--- config.mk ---
export PLATFORM = ihp-sg13g2
export DESIGN_NAME = button_event_arbiter
export DESIGN_NICKNAME = d
export VERILOG_FILES = /design/src/rtl/button_event_arbiter.sv
export SDC_FILE = /design/constraint.sdc
export NUM_CORES = 1
export LEC_CHECK = 0
export BUFFER_PORTS_ARGS = -buffer_cell sg13g2_buf_1
export CORE_MARGIN = 20
export CORE_UTILIZATION = 30
export DETAILED_ROUTE_END_ITERATION = 10
export MAX_ROUTING_LAYER = Metal4
export PLACE_DENSITY = 0.48
export SKIP_LAST_GASP = 1
export SLEW_MARGIN = 5
export SYNTH_ARGS = -nofsm -noshare
export SYNTH_HDL_FRONTEND = slang
export SYNTH_SLANG_ARGS = --single-unit
--- constraint.sdc ---
create_clock -name clk -period 3.11 [get_ports clk]
set_input_delay 0.1555 -clock clk [delete_from_list [all_inputs] [get_ports clk]]
set_output_delay 0.1555 -clock clk [all_outputs]
set_load 0.02 [all_outputs]
--- src/rtl/button_event_arbiter.sv ---
// Round-robin arbiter that turns per-button press pulses into
// single events handed to one consumer over valid/ready.
module button_event_arbiter #(
  parameter  int N_BTN  = 4,
  parameter  int DROP_W = 8,
  localparam int IDX_W  = (N_BTN > 1) ? $clog2(N_BTN) : 1
) (
  input  logic              clk,
  input  logic              rst,
  input  logic [N_BTN-1:0]  raised,
  input  logic              evt_ready,
  input  logic              drop_clr,
  output logic              evt_valid,
  output logic [IDX_W-1:0]  evt_idx,
  output logic [N_BTN-1:0]  pending,
  output logic [DROP_W-1:0] drop_cnt
);

  localparam logic [0:0] IDLE    = 1'b0;
  localparam logic [0:0] PRESENT = 1'b1;

  localparam logic [IDX_W-1:0]  LAST_IDX = IDX_W'(N_BTN - 1);
  localparam logic [DROP_W-1:0] DROP_MAX = '1;

  logic [0:0]        state_q, state_d;
  logic              valid_q, valid_d;
  logic [IDX_W-1:0]  idx_q, idx_d;
  logic [IDX_W-1:0]  rr_q, rr_d;
  logic [N_BTN-1:0]  pend_q, pend_d;
  logic [DROP_W-1:0] drop_q, drop_d;

  logic              pick_found;
  logic [IDX_W-1:0]  pick_idx;
  logic              grant;
  logic [N_BTN-1:0]  grant_mask;
  logic [N_BTN-1:0]  lost;

  // Search upward from rr_q with wrap; rr_q is always < N_BTN.
  always_comb begin
    int j;
    j          = 0;
    pick_found = 1'b0;
    pick_idx   = '0;
    for (int k = 0; k < N_BTN; k++) begin
      j = int'(rr_q) + k;
      if (j >= N_BTN) begin
        j = j - N_BTN;
      end
      if (!pick_found && pend_q[j]) begin
        pick_found = 1'b1;
        pick_idx   = IDX_W'(j);
      end
    end
  end

  always_comb begin
    grant      = (state_q == IDLE) && pick_found;
    grant_mask = '0;
    if (grant) begin
      grant_mask[pick_idx] = 1'b1;
    end
    lost   = raised & pend_q & ~grant_mask;
    pend_d = (pend_q & ~grant_mask) | raised;
  end

  always_comb begin
    state_d = state_q;
    valid_d = valid_q;
    idx_d   = idx_q;
    rr_d    = rr_q;
    unique case (1'b1)
      (state_q == IDLE): begin
        if (pick_found) begin
          state_d = PRESENT;
          valid_d = 1'b1;
          idx_d   = pick_idx;
          rr_d    = (pick_idx == LAST_IDX) ? '0 : pick_idx + 1'b1;
        end
      end
      (state_q == PRESENT): begin
        if (evt_ready) begin
          state_d = IDLE;
          valid_d = 1'b0;
        end
      end
      default: begin
        state_d = IDLE;
        valid_d = 1'b0;
      end
    endcase
  end

  // One count per edge with any loss; clear wins over increment.
  always_comb begin
    drop_d = drop_q;
    if (drop_clr) begin
      drop_d = '0;
    end else if ((|lost) && (drop_q != DROP_MAX)) begin
      drop_d = drop_q + 1'b1;
    end
  end

  always_ff @(posedge clk or negedge rst) begin
    if (!rst) begin
      state_q <= IDLE;
      valid_q <= 1'b0;
      idx_q   <= '0;
      rr_q    <= '0;
      pend_q  <= '0;
      drop_q  <= '0;
    end else begin
      state_q <= state_d;
      valid_q <= valid_d;
      idx_q   <= idx_d;
      rr_q    <= rr_d;
      pend_q  <= pend_d;
      drop_q  <= drop_d;
    end
  end

  assign evt_valid = valid_q;
  assign evt_idx   = idx_q;
  assign pending   = pend_q;
  assign drop_cnt  = drop_q;

endmodule
Yosys cells after proc, flatten, opt, wreduce, memory -nomap -nowiden --
Index checks and enable logic that the tools add are counted.
Storage, ports and cells: flip-flop bits (word level) 18, latch bits 0, bits in writable memories 0, memory bits (read-only) 0, input port bits 8, output and inout port bits 15, memories 0
Cells by class: add/sub/neg operators 9, $mul 0, div/mod/pow operators 0, $lt $le $gt $ge 10, equal/unequal tests 4, shift operators 0, mux-type cells 36, bitwise operators 6, reductions and logical operators 13
Operators by type and width (count):
- 32-bit by 4-bit less-than comparator with 1-bit output (second input constant) | 4
- 32-bit two-way mux | 4
- 1-bit two-way mux | 17
- 8-bit two-way mux | 2
- 4-bit bitwise AND | 3
- 3-bit by 3-bit subtractor with 4-bit output (second input constant) | 3
- 2-bit two-way mux | 5
- 3-bit greater-or-equal comparator (second input constant) | 3
- 8-bit by 1-bit adder with 8-bit output (second input constant) | 1
- 1-bit binary-select mux with 2-bit select | 4
- 8-bit != test (second input constant) | 1
- 2-bit by 2-bit adder with 3-bit output (second input constant) | 2
- 1-bit logical AND | 6
- 4-bit two-way mux | 1
- 2-bit != test (second input constant) | 2
- 4-bit inverter | 1
- 4-bit OR | 1
- 1-bit one-hot mux with 2 select lines | 2
- 2-bit AND reduction | 2
- 4-bit OR reduction | 1
- 2-bit by 3-bit subtractor with 4-bit output (second input constant) | 1
- 2-bit by 1-bit adder with 3-bit output (second input constant) | 1
- 2-bit by 3-bit greater-or-equal comparator with 1-bit output (second input constant) | 1
- 1-bit logical NOT | 3
- 7 further kinds | 7

Logic depth before layout (Yosys ltp) --
Gate-level depths: netlist (run 1).
word-level depth 26, gate-level depth with buffers 9, mapped depth without buffers 7

Least setup slack after synthesis (run 1) --
Ideal clock, no wire load.
kind flip-flop to flip-flop, from register pend_q[2] (netlist: pending[2]), to register drop_q[2] (netlist: drop_cnt[2]), library setup time 122 ps, arrival time 1302 ps, required time 2988 ps, slack 1687 ps, cell stages (with the launch flop) 10, buffers on the path 2, path through dfrbpq_1 nor2b_1 a221oi_1 or2_1 buf_4 a21oi_1 or4_1 buf_4 and4_1 mux2_1
On the way: word-level cells in the longest chain between the ends 23, elaborated cells between the ends (all ways) 39
Ends and longest elaborated chain:
- start: declaration | line 29 | logic [N_BTN-1:0] pend_q, pend_d;
- start signal: assignment | line 116 | pend_q <= pend_d;
- 1-bit binary-select mux with 2-bit select | line 49 | if (!pick_found && pend_q[j]) begin
- 1-bit two-way mux (implied by the code) (2 in series) | line 49
- 1-bit two-way mux | line 49
- 1-bit logical NOT | line 49
- 1-bit logical AND | line 49
- 1-bit two-way mux | line 49
- 1-bit logical NOT | line 49
- 1-bit logical AND | line 49
- [6 not listed]
- 1-bit two-way mux (implied by the code) | line 60 | grant_mask[pick_idx] = 1'b1;
- 1-bit demux with 2-bit select | line 60
- 4-bit two-way mux | line 59 | if (grant) begin
- 4-bit inverter | line 62 | lost = raised & pend_q & ~grant_mask;
- 4-bit bitwise AND (*) | line 62
- 4-bit OR reduction (*) | line 98 | end else if ((|lost) && (drop_q != DROP_MAX)) begin
- 1-bit logical AND (*) | line 98
- 2-bit nonzero test (no source line) (*)
- end signal: assignment | line 117 | drop_q <= drop_d;
- end: declaration | line 30 | logic [DROP_W-1:0] drop_q, drop_d;
Every way passes the cells marked *; elsewhere a longest branch is shown, timed or not. The select of a mux whose other input is x is not followed. A chain may end at the register's enable or synchronous reset.

Final worst setup path (run 1) --
from register pend_q[3] (netlist: pending[3]), to register drop_q[2] (netlist: drop_cnt[2])
The elaborated chain is that of the path after synthesis.

==> results.tsv, run 1 <==
metric	value	unit
status	complete, no violations	
core footprint	5550	sq um
Placer Congestion	0.5985	
Num CTS Buffers	5	
sequential share of the synthesized area	48.46	%
reg2reg path depth	7	
Layout fillers	370	
Final Max Slew Viols	0	
total gr overflow	0	
Max Buffers Root-to-Sink	2	
Rows	19	
register bit total from synthesis	18	
worst hold path class	input port to flop	
Top Metal Used	Metal4	
vias in the first global route	903	
launch point of the worst reg-to-reg path	pending[3]	
yosys warns	1	
synthesized area per cell	16.39	sq um
Crit path buffers/inverters	0	
CTS Sinks	18	
Post-CTS Hold Buffers	0	
DR iter-0 viols	28	
Synth Cell Area	1820	sq um
H-tree Lvls	2	
startpoint types	flop	
crit-path max cell delay	0.30	ns
Peak VDD IR	1.257	mV
total power	714.0	uW
Setup TNS Final	0	ns
Avg Vias per Cell	6.007	
Post-Syn Nets	119	
static leakage	224.1	nW
CP required	3.18	ns
DP Wirelength	2659	microns
first-pass GRT wire length	5738	microns
starting density of the core	32.79	%
critical-path cell list	nand2b_2, a21oi_2, nor4_2, a21oi_1, or4_1, and4_1, mux2_1	
Crit path max-delay family	simple AND/OR/NAND/NOR gates	
CP endpoint kind	flop	
Final #Nets	148	
total number of vias	841	
worst-margin pin slew	0.3340	ns
Final min period	1.562	ns
Multi-input gate area	869.1	sq um
root buffer cell	buf_4	
count leader, synth	dfrbpq_1	
clock transition at the registers of the reported paths	0.04	ns
die footprint	13900	sq um
Pre-antenna DRT Iters	4	
FF-to-FF setup slack	1.55	ns
Final period util	50.24	%
post-CTS setup buffer count	0	
Tapcells	0	
Critical-path top delay cell	nor4_2	
P&R area growth vs syn	12.56	%
Post-DRT Antenna Nets	0	
CP endpoint	drop_cnt[2]	
Final Hold Viols	0	
die height	117.9	microns
Setup Slack @ Placement	1.567	ns
worst skew pair latency	0.19	ns
synth top area cells	dfrbpq_1 48%, a21oi_1 6.5%, nand2_1 5.2%	
# IOs	23	
register area	881.8	sq um
Max-cap violations	0	
Final setup viols	0	
Total GRT Usage	5.228	%
Max Clk Rate	0.6401	GHz
r2r endpoint	drop_cnt[2]	
Metal2 wire length	1941	microns
CTS tree	built	
Max-slew headroom	86.68	%
initial antenna violation count	0	
wire length per cell	24.49	microns
Die Wd	117.9	microns
post-synthesis cell type count	29	
Yosys top cell area share	48.46	%
cell taking the most area after synthesis	dfrbpq_1	
# diodes	0	
unrepaired setup endpoints after global routing	no	
number of gates resized after CTS	0	
pwr/cell area	348.5	nW/um^2
WL final	3429	microns
ratio of cells with drive above 1 in the final layout	7.857	%
prevailing post-synth register cell	dfrbpq_1	
cell count after synthesis	111	
routed wl Metal4	36	microns
Worst Path Max Fanout	7	
Metal3 WL post-DR	1450	microns
final setup margin	1.548	ns
critical path arrival	1.63	ns
Worst path depth	7	
Port Buffers	22	
max-fanout violation count	0	
WS Path Type	flop to flop	
Worst Skew	0.005448	ns
largest net degree at the start of global routing	9	
drt drc	0	
top post-synthesis cells by count	18 x dfrbpq_1, 13 x a21oi_1, 13 x nand2_1	
critical path launch point	pending[3]	
-- layout by cell type, fill, tap and decap left out, types with 4 or more instances in the layout --
cell and instances:
buf_1 25, dfrbpq_1 18, a21oi_1 13, nand2_1 13
inv_1 8, nor2_1 8, o21ai_1 6, nor2b_1 5
buf_4 5, nand2b_1 4, or2_1 4, and4_1 4
a21o_1 4
-- state kept, by name (all words and copies together) (netlist names) --
signal	cells
drop_cnt	8
evt_idx	2
evt_valid	1
pending	4
rr_q	2
state_q	1
-- where the power goes --
part / switching, mW / internal, mW
clock network: 0.0547 / 0.0610
registers: 0.0337 / 0.371
logic: 0.114 / 0.0787
-- through the flow --
step | hold WS, ns | cells | instance area, sq um | utilization (%)
6_report | 0.1257 | 140 | 2048 | 36.91
3_3_place_gp | 0.2821 | 133 | 1965 | 35.40
4_1_cts | 0.1265 | 140 | 2048 | 36.91
2_1_floorplan | 0.2320 | 111 | 1820 | -
5_1_grt | 0.1256 | 140 | 2048 | 36.91
3_5_place_dp | 0.2758 | 133 | 1965 | 35.40
-- kinds of logic after synthesis --
kind of cell / share of synthesized area, %
AOI/OAI and AO/OA: 15.25
xor gates and xnor gates: 0.7976
buffers and inverters: 3.789
DFF: 48.46
muxes: 2.991
and+or+nand+nor: 28.71
-- routing by layer --
metal,vias up,track usage [%]
Metal4,0,0
Metal2,370,9.727
Metal3,8,5.777
Metal5,-,-
Metal1,463,-
-- cell type report --
cell class | count | share of cell area (%)
flip-flops and latches | 18 | 43.05
clock buffers | 5 | 3.543
inverters | 6 | 1.594
repair buffers | 25 | 8.857
clock inverters | 2 | 0.5314
multi-input cells | 84 | 42.43
-- how the worst min path moves through the flow --
stage	startpoint	to	slack (ns)	cells after the start
global route	raised[2]	pending[2]	0.13	2
global placement	evt_idx[1]	evt_idx[1]	0.28	2
CTS	drop_clr	drop_cnt[3]	0.13	2
floorplan	evt_ready	state_q	0.23	1
finish	evt_ready	state_q	0.13	2
detailed placement	evt_idx[1]	evt_idx[1]	0.28	2
(Power assumes the default switching activity.)
==> run 2, diff against run 1 <==
Clock period 3.11 ns to 1.6 ns, I/O delays scaled along.
==> run 2 against run 1 <==
Sequential share of layout area decreased by 0.34 points. Sequential power increased by 94%. Utilization increased by 0.29 points. Count of clock-buffer cells in the layout unchanged. Register-to-register slack got worse by 1.4 ns. Sequential cell count unchanged. Design area increased by 0.80%. Worst setup slack got worse by 1.4 ns. Largest power group unchanged.
==> results.tsv, run 2 (synthesis gave the netlist of run 1 again) <==
metric	value	unit
status	complete, no violations	
Crit path buffers/inverters	0	
Max-cap violations	0	
Max Clk Rate	0.6799	GHz
Layout fillers	374	
static leakage	222.4	nW
grt Metal2 use	9.863	%
Final #Nets	150	
sequential share of power	56.2	%
DP Wirelength	2775	microns
Peak VDD IR	7.727	mV
H-tree Lvls	2	
clock transition at the registers of the reported paths	0.04	ns
Crit path max-delay family	simple AND/OR/NAND/NOR gates	
worst-margin pin slew	0.3038	ns
Critical-path top delay cell	or4_1	
critical-path cell list	nor2b_1, a221oi_1, or2_2, a21oi_1, or4_1, and4_1, mux2_1	
die footprint	13900	sq um
CTS Sinks	18	
CP required	1.67	ns
number of gates resized after CTS	0	
Placer Congestion	0.5930	
Worst Path Max Fanout	8	
clock power share	16.1	%
CTS tree	built	
P&R area growth vs syn	13.46	%
# IOs	23	
root buffer cell	buf_4	
critical path arrival	1.54	ns
Post-DRT Antenna Nets	0	
total number of vias	846	
cell-internal power	1.000	mW
worst hold slack	0.04268	ns
commonest non-fill, non-tap cell in the layout	buf_1	
Max-slew headroom	87.88	%
unrepaired setup endpoints after global routing	no	
Num CTS Buffers	5	
Sw Share	28.40	%
WS Path Type	flop to flop	
GRT busiest layer	Metal2	
worst skew pair latency	0.18	ns
combinational fraction of design power	27.8	%
most frequent cells in the layout	27 x buf_1, 18 x dfrbpq_1, 13 x a21oi_1, 13 x nand2_1	
Final setup viols	0	
Worst Skew	0.003921	ns
Final Hold Viols	0	
ratio of cells with drive above 1 in the final layout	8.451	%
Max Buffers Root-to-Sink	2	
pwr/cell area	676.9	nW/um^2
startpoint types	flop	
die height	117.9	microns
Avg Vias per Cell	5.958	
final core utilization	37.20	%
WL final	3448	microns
Final period util	91.93	%
Pre-antenna DRT Iters	4	
CP endpoint kind	flop	
# diodes	0	
Final min period	1.471	ns
Setup TNS Final	0	ns
Tapcells	0	
vias in the first global route	905	
drt drc	0	
worst hold path class	input port to flop	
wire length per cell	24.28	microns
starting density of the core	32.79	%
max reg flops	8	
Metal4 Track Usage GR	0	%
Sw Pwr	397.0	uW
Total GRT Usage	5.341	%
initial antenna violation count	0	
DR iter-0 viols	47	
post-CTS setup buffer count	0	
total gr overflow	0	
Final Max Slew Viols	0	
first-pass GRT wire length	5666	microns
largest net degree at the start of global routing	9	
global-route track usage on Metal3	5.956	%
max-fanout violation count	0	
Port Buffers	22	
Post-CTS Hold Buffers	0	
core footprint	5550	sq um
Rows	19	
Die Wd	117.9	microns
crit-path max cell delay	0.29	ns
==> run 2: cell count changes in the layout (fill, tap and decap cells not counted), sizes merged <==
cell  previous run  this run
buf             30        32
==> run 2: path summary, 6_finish.rpt <==
| kind | start | to | slack (ns) | cells past startpoint |
|---|---|---|---|---|
| worst max-delay path | pending[2] | drop_cnt[2] | 0.13 | 7 |
| worst min-delay path | evt_ready | state_q | 0.04 | 2 |
| worst max register to register | pending[2] | drop_cnt[2] | 0.13 | 7 |
| worst min register to register | evt_idx[1] | evt_idx[1] | 0.28 | 2 |
| max in group asynchronous | rst | state_q | 1.15 | 2 |
| min in group asynchronous | rst | drop_cnt[4] | 0.15 | 1 |
==> run 2: area by class of cell <==
cell class                      instances  area (sq um)  share of cell area, %
Clock buffer                            5         72.58                  3.515
Sequential cell                        18         881.8                  42.71
Inverter                                6         32.66                  1.582
Clock inverter                          2         10.89                 0.5272
Multi-Input combinational cell         84         870.9                  42.18
Timing Repair Buffer                   27         196.0                  9.490
==> run 2: power by group through the flow <==
| stage | logic (mW) | clock network (mW) | registers [mW] |
|---|---|---|---|
| final | 0.388 | 0.224 | 0.785 |
| after CTS | 0.391 | 0.234 | 0.788 |
| after floorplan | 0.267 | 0 | 0.816 |
| after detailed placement | 0.389 | 0 | 0.795 |
| after global placement | 0.384 | 0 | 0.791 |
| after global routing | 0.430 | 0.255 | 0.800 |
==> run 2: layer usage <==
| layer | routed length, microns | vias up |
|---|---|---|
| Metal5 | 0 | - |
| Metal4 | 76 | 0 |
| Metal3 | 1531 | 10 |
| Metal2 | 1840 | 371 |
| Metal1 | - | 465 |
==> run 2: worst register-to-register path: cells and delay by family, from the launching register on <==
kind             cells  stage delay [ns]
multiplexers         1             0.13
flip-flops           1             0.24
AO/OA/AOI/OAI        2             0.29
AND/OR/NAND/NOR      4             0.70
==> run 2: through the flow <==
stage          worst slack, ns  instances  cell area [sq um]  power [mW]
6_report                0.1292        142               2065       1.398
5_1_grt               0.001546        142               2065       1.485
4_1_cts                0.07335        142               2063       1.413
3_5_place_dp           0.08812        135               1980       1.184
3_3_place_gp           0.08945        135               1980       1.175
2_1_floorplan           0.1766        111               1820       1.083
==> run 3, diff against run 2 <==
Settings changed: ABC_AREA set to 1, PLACE_DENSITY 0.48 to 0.47.
==> run 3 against run 2 <==
Count of clock-buffer cells in the layout stayed put. Critical endpoint is now drop_cnt[5]. Critical path type unchanged. Sequential power is 13% higher. Maximum frequency is 5.7% lower. Sequential cell count stayed put. Via count is 36% higher. First-iteration DRC count is 17% lower. Register-to-register slack worse by 0.09 ns.
==> results.tsv, run 3 <==
metric	value	unit
total power	2.343	mW
Setup TNS Final	0	ns
Max Clk Rate	0.6410	GHz
starting density of the core	31.94	%
prevailing post-synth register cell	dfrbpq_1	
# IOs	23	
count leader, synth	nand2_1	
startpoint types	flop	
HP Start	evt_ready	
sequential share of the synthesized area	41.65	%
cell taking the most area after synthesis	dfrbpq_1	
first-pass GRT wire length	6760	microns
register bit total from synthesis	18	
most frequent cells in the layout	49 x buf_1, 33 x nand2_1, 25 x inv_1	
Num CTS Buffers	5	
DP Wirelength	3294	microns
final core utilization	39.74	%
launch point of the worst reg-to-reg path	rr_q[0]	
status	complete, no violations	
max reg flops	8	
dpl cell area	2313	sq um
Final Max Slew Viols	0	
Post-CTS Hold Buffers	0	
Avg Vias per Cell	5.167	
P&R area growth vs syn	24.42	%
Pre-antenna DRT Iters	4	
Total GRT Usage	5.360	%
Tapcells	0	
initial antenna violation count	0	
Post-DRT Antenna Nets	0	
commonest non-fill, non-tap cell in the layout	buf_1	
total number of vias	1147	
critical path arrival	1.63	ns
Port Buffers	22	
routed wl Metal4	62	microns
core footprint	6630	sq um
crit-path max cell delay	0.20	ns
die height	124.0	microns
worst skew pair latency	0.19	ns
largest net degree at the start of global routing	9	
Worst Skew	0.003139	ns
Yosys top cell area share	41.65	%
CTS tree	built	
critical-path cell list	buf_8, xnor2_1, nand2_1, nand2_2, nand2_1, nand3_1, nand3_1, buf_2, nor2b_2, nor3_2, nor2_2, nand2_2, buf_2, nand3_1, nand2_1, nor2b_1	
Critical-path top delay cell	dfrbpq_2	
Final period util	97.51	%
total gr overflow	0	
Multi-input gate area	1098	sq um
Final Hold Viols	0	
DR iter-0 viols	39	
vias in the first global route	1168	
Metal3 WL post-DR	1920	microns
Layout fillers	451	
Die Wd	124.0	microns
worst hold path class	input port to flop	
worst-margin pin slew	0.2258	ns
yosys warns	1	
WS Path Type	flop to flop	
Crit path buffers/inverters	3	
pwr/cell area	889.5	nW/um^2
synthesized area per cell	12.91	sq um
fin cells	222	
CTS Sinks	18	
max-fanout violation count	0	
top post-synthesis cells by count	42 x nand2_1, 23 x inv_1, 19 x nor2_1	
die footprint	15380	sq um
register area	887.2	sq um
Peak VDD IR	4.591	mV
Final min period	1.560	ns
static leakage	255.1	nW
Max-cap violations	0	
Max Buffers Root-to-Sink	2	
Placed Cells incl. Taps	194	
CP required	1.67	ns
unrepaired setup endpoints after global routing	yes	
Final setup viols	0	
wire length per cell	19.37	microns
design area	2635	sq um
WL final	4300	microns
Rows	21	
synth top area cells	dfrbpq_1 42%, nand2_1 14%, nor2_1 6.5%	
CP endpoint kind	flop	
drt drc	0	
cell count after synthesis	164	
Synth Cell Area	2117	sq um
Placer Congestion	0.5914	
H-tree Lvls	2	
clock transition at the registers of the reported paths	0.04	ns
Max-slew headroom	91.00	%
# diodes	0	
Final #Nets	230	
ratio of cells with drive above 1 in the final layout	22.52	%
post-synthesis cell type count	22	
Post-Syn Nets	172	
critical path launch point	rr_q[0]	
Worst Path Max Fanout	8	
Metal2 wire length	2317	microns
root buffer cell	buf_4	
Crit path max-delay family	simple AND/OR/NAND/NOR gates	
[run 3: path summary, 6_finish.rpt]
| kind | depth (start not counted) | slack, ns | end |
|---|---|---|---|
| worst max-delay path | 16 | 0.04 | drop_cnt[5] |
| worst min-delay path | 2 | 0.05 | state_q |
| worst max register to register | 16 | 0.04 | drop_cnt[5] |
| worst min register to register | 1 | 0.28 | evt_valid |
| max in group asynchronous | 2 | 1.16 | evt_valid |
| min in group asynchronous | 1 | 0.15 | drop_cnt[4] |
[run 3: what timing repair did]
| item | in CTS | in global routing |
|---|---|---|
| pin swaps | 3 | 12 |
| resized for setup | 4 | 18 |
| endpoints found under the setup margin | 7 | 9 |
| setup buffers | 13 | 11 |
[run 3: cell families (layout without fill, tap and decap cells)]
kind of cell | after synthesis | count (layout) | synth area share, %
XOR/XNOR | 2 | 2 | 1.371
buffers and inverters | 28 | 86 | 9.940
AND/OR/NAND/NOR | 100 | 100 | 40.10
AO/OA/AOI/OAI | 16 | 16 | 6.939
flip-flops | 18 | 18 | 41.65
[run 3: worst reg2reg max path, delay by kind of cell (launching register included)]
kind          cells  stage delay [ns]
xor+xnor          1             0.13
buf+inv           3             0.31
flops             1             0.20
simple gates     12             0.81
[run 3: report_power, final]
| group | internal (mW) | switching [mW] | total, mW |
|---|---|---|---|
| registers | 0.810 | 0.0781 | 0.888 |
| logic | 0.496 | 0.733 | 1.23 |
| clock network | 0.119 | 0.107 | 0.226 |
[run 3: cell type report]
| type | instances | share of cell area (%) |
|---|---|---|
| Sequential cell | 18 | 33.68 |
| Inverter | 27 | 6.405 |
| Multi-Input combinational cell | 118 | 41.67 |
| Clock buffer | 5 | 2.755 |
| Clock inverter | 2 | 0.4132 |
| Timing Repair Buffer | 52 | 15.08 |
[run 3: through the flow]
step                hold slack [ns]  setup slack, ns
floorplan                    0.1359           0.1884
global placement             0.2342         -0.07666
detailed placement           0.2493         -0.06227
CTS                         0.05058          0.01791
global route                0.04977         -0.08616
finish                      0.05426          0.03983
[run 3: per-layer routing]
| metal | share of wire [%] | track usage (%) |
|---|---|---|
| Metal5 | 0 | - |
| Metal4 | 1.4 | 0 |
| Metal3 | 45 | 6.351 |
| Metal2 | 54 | 9.407 |
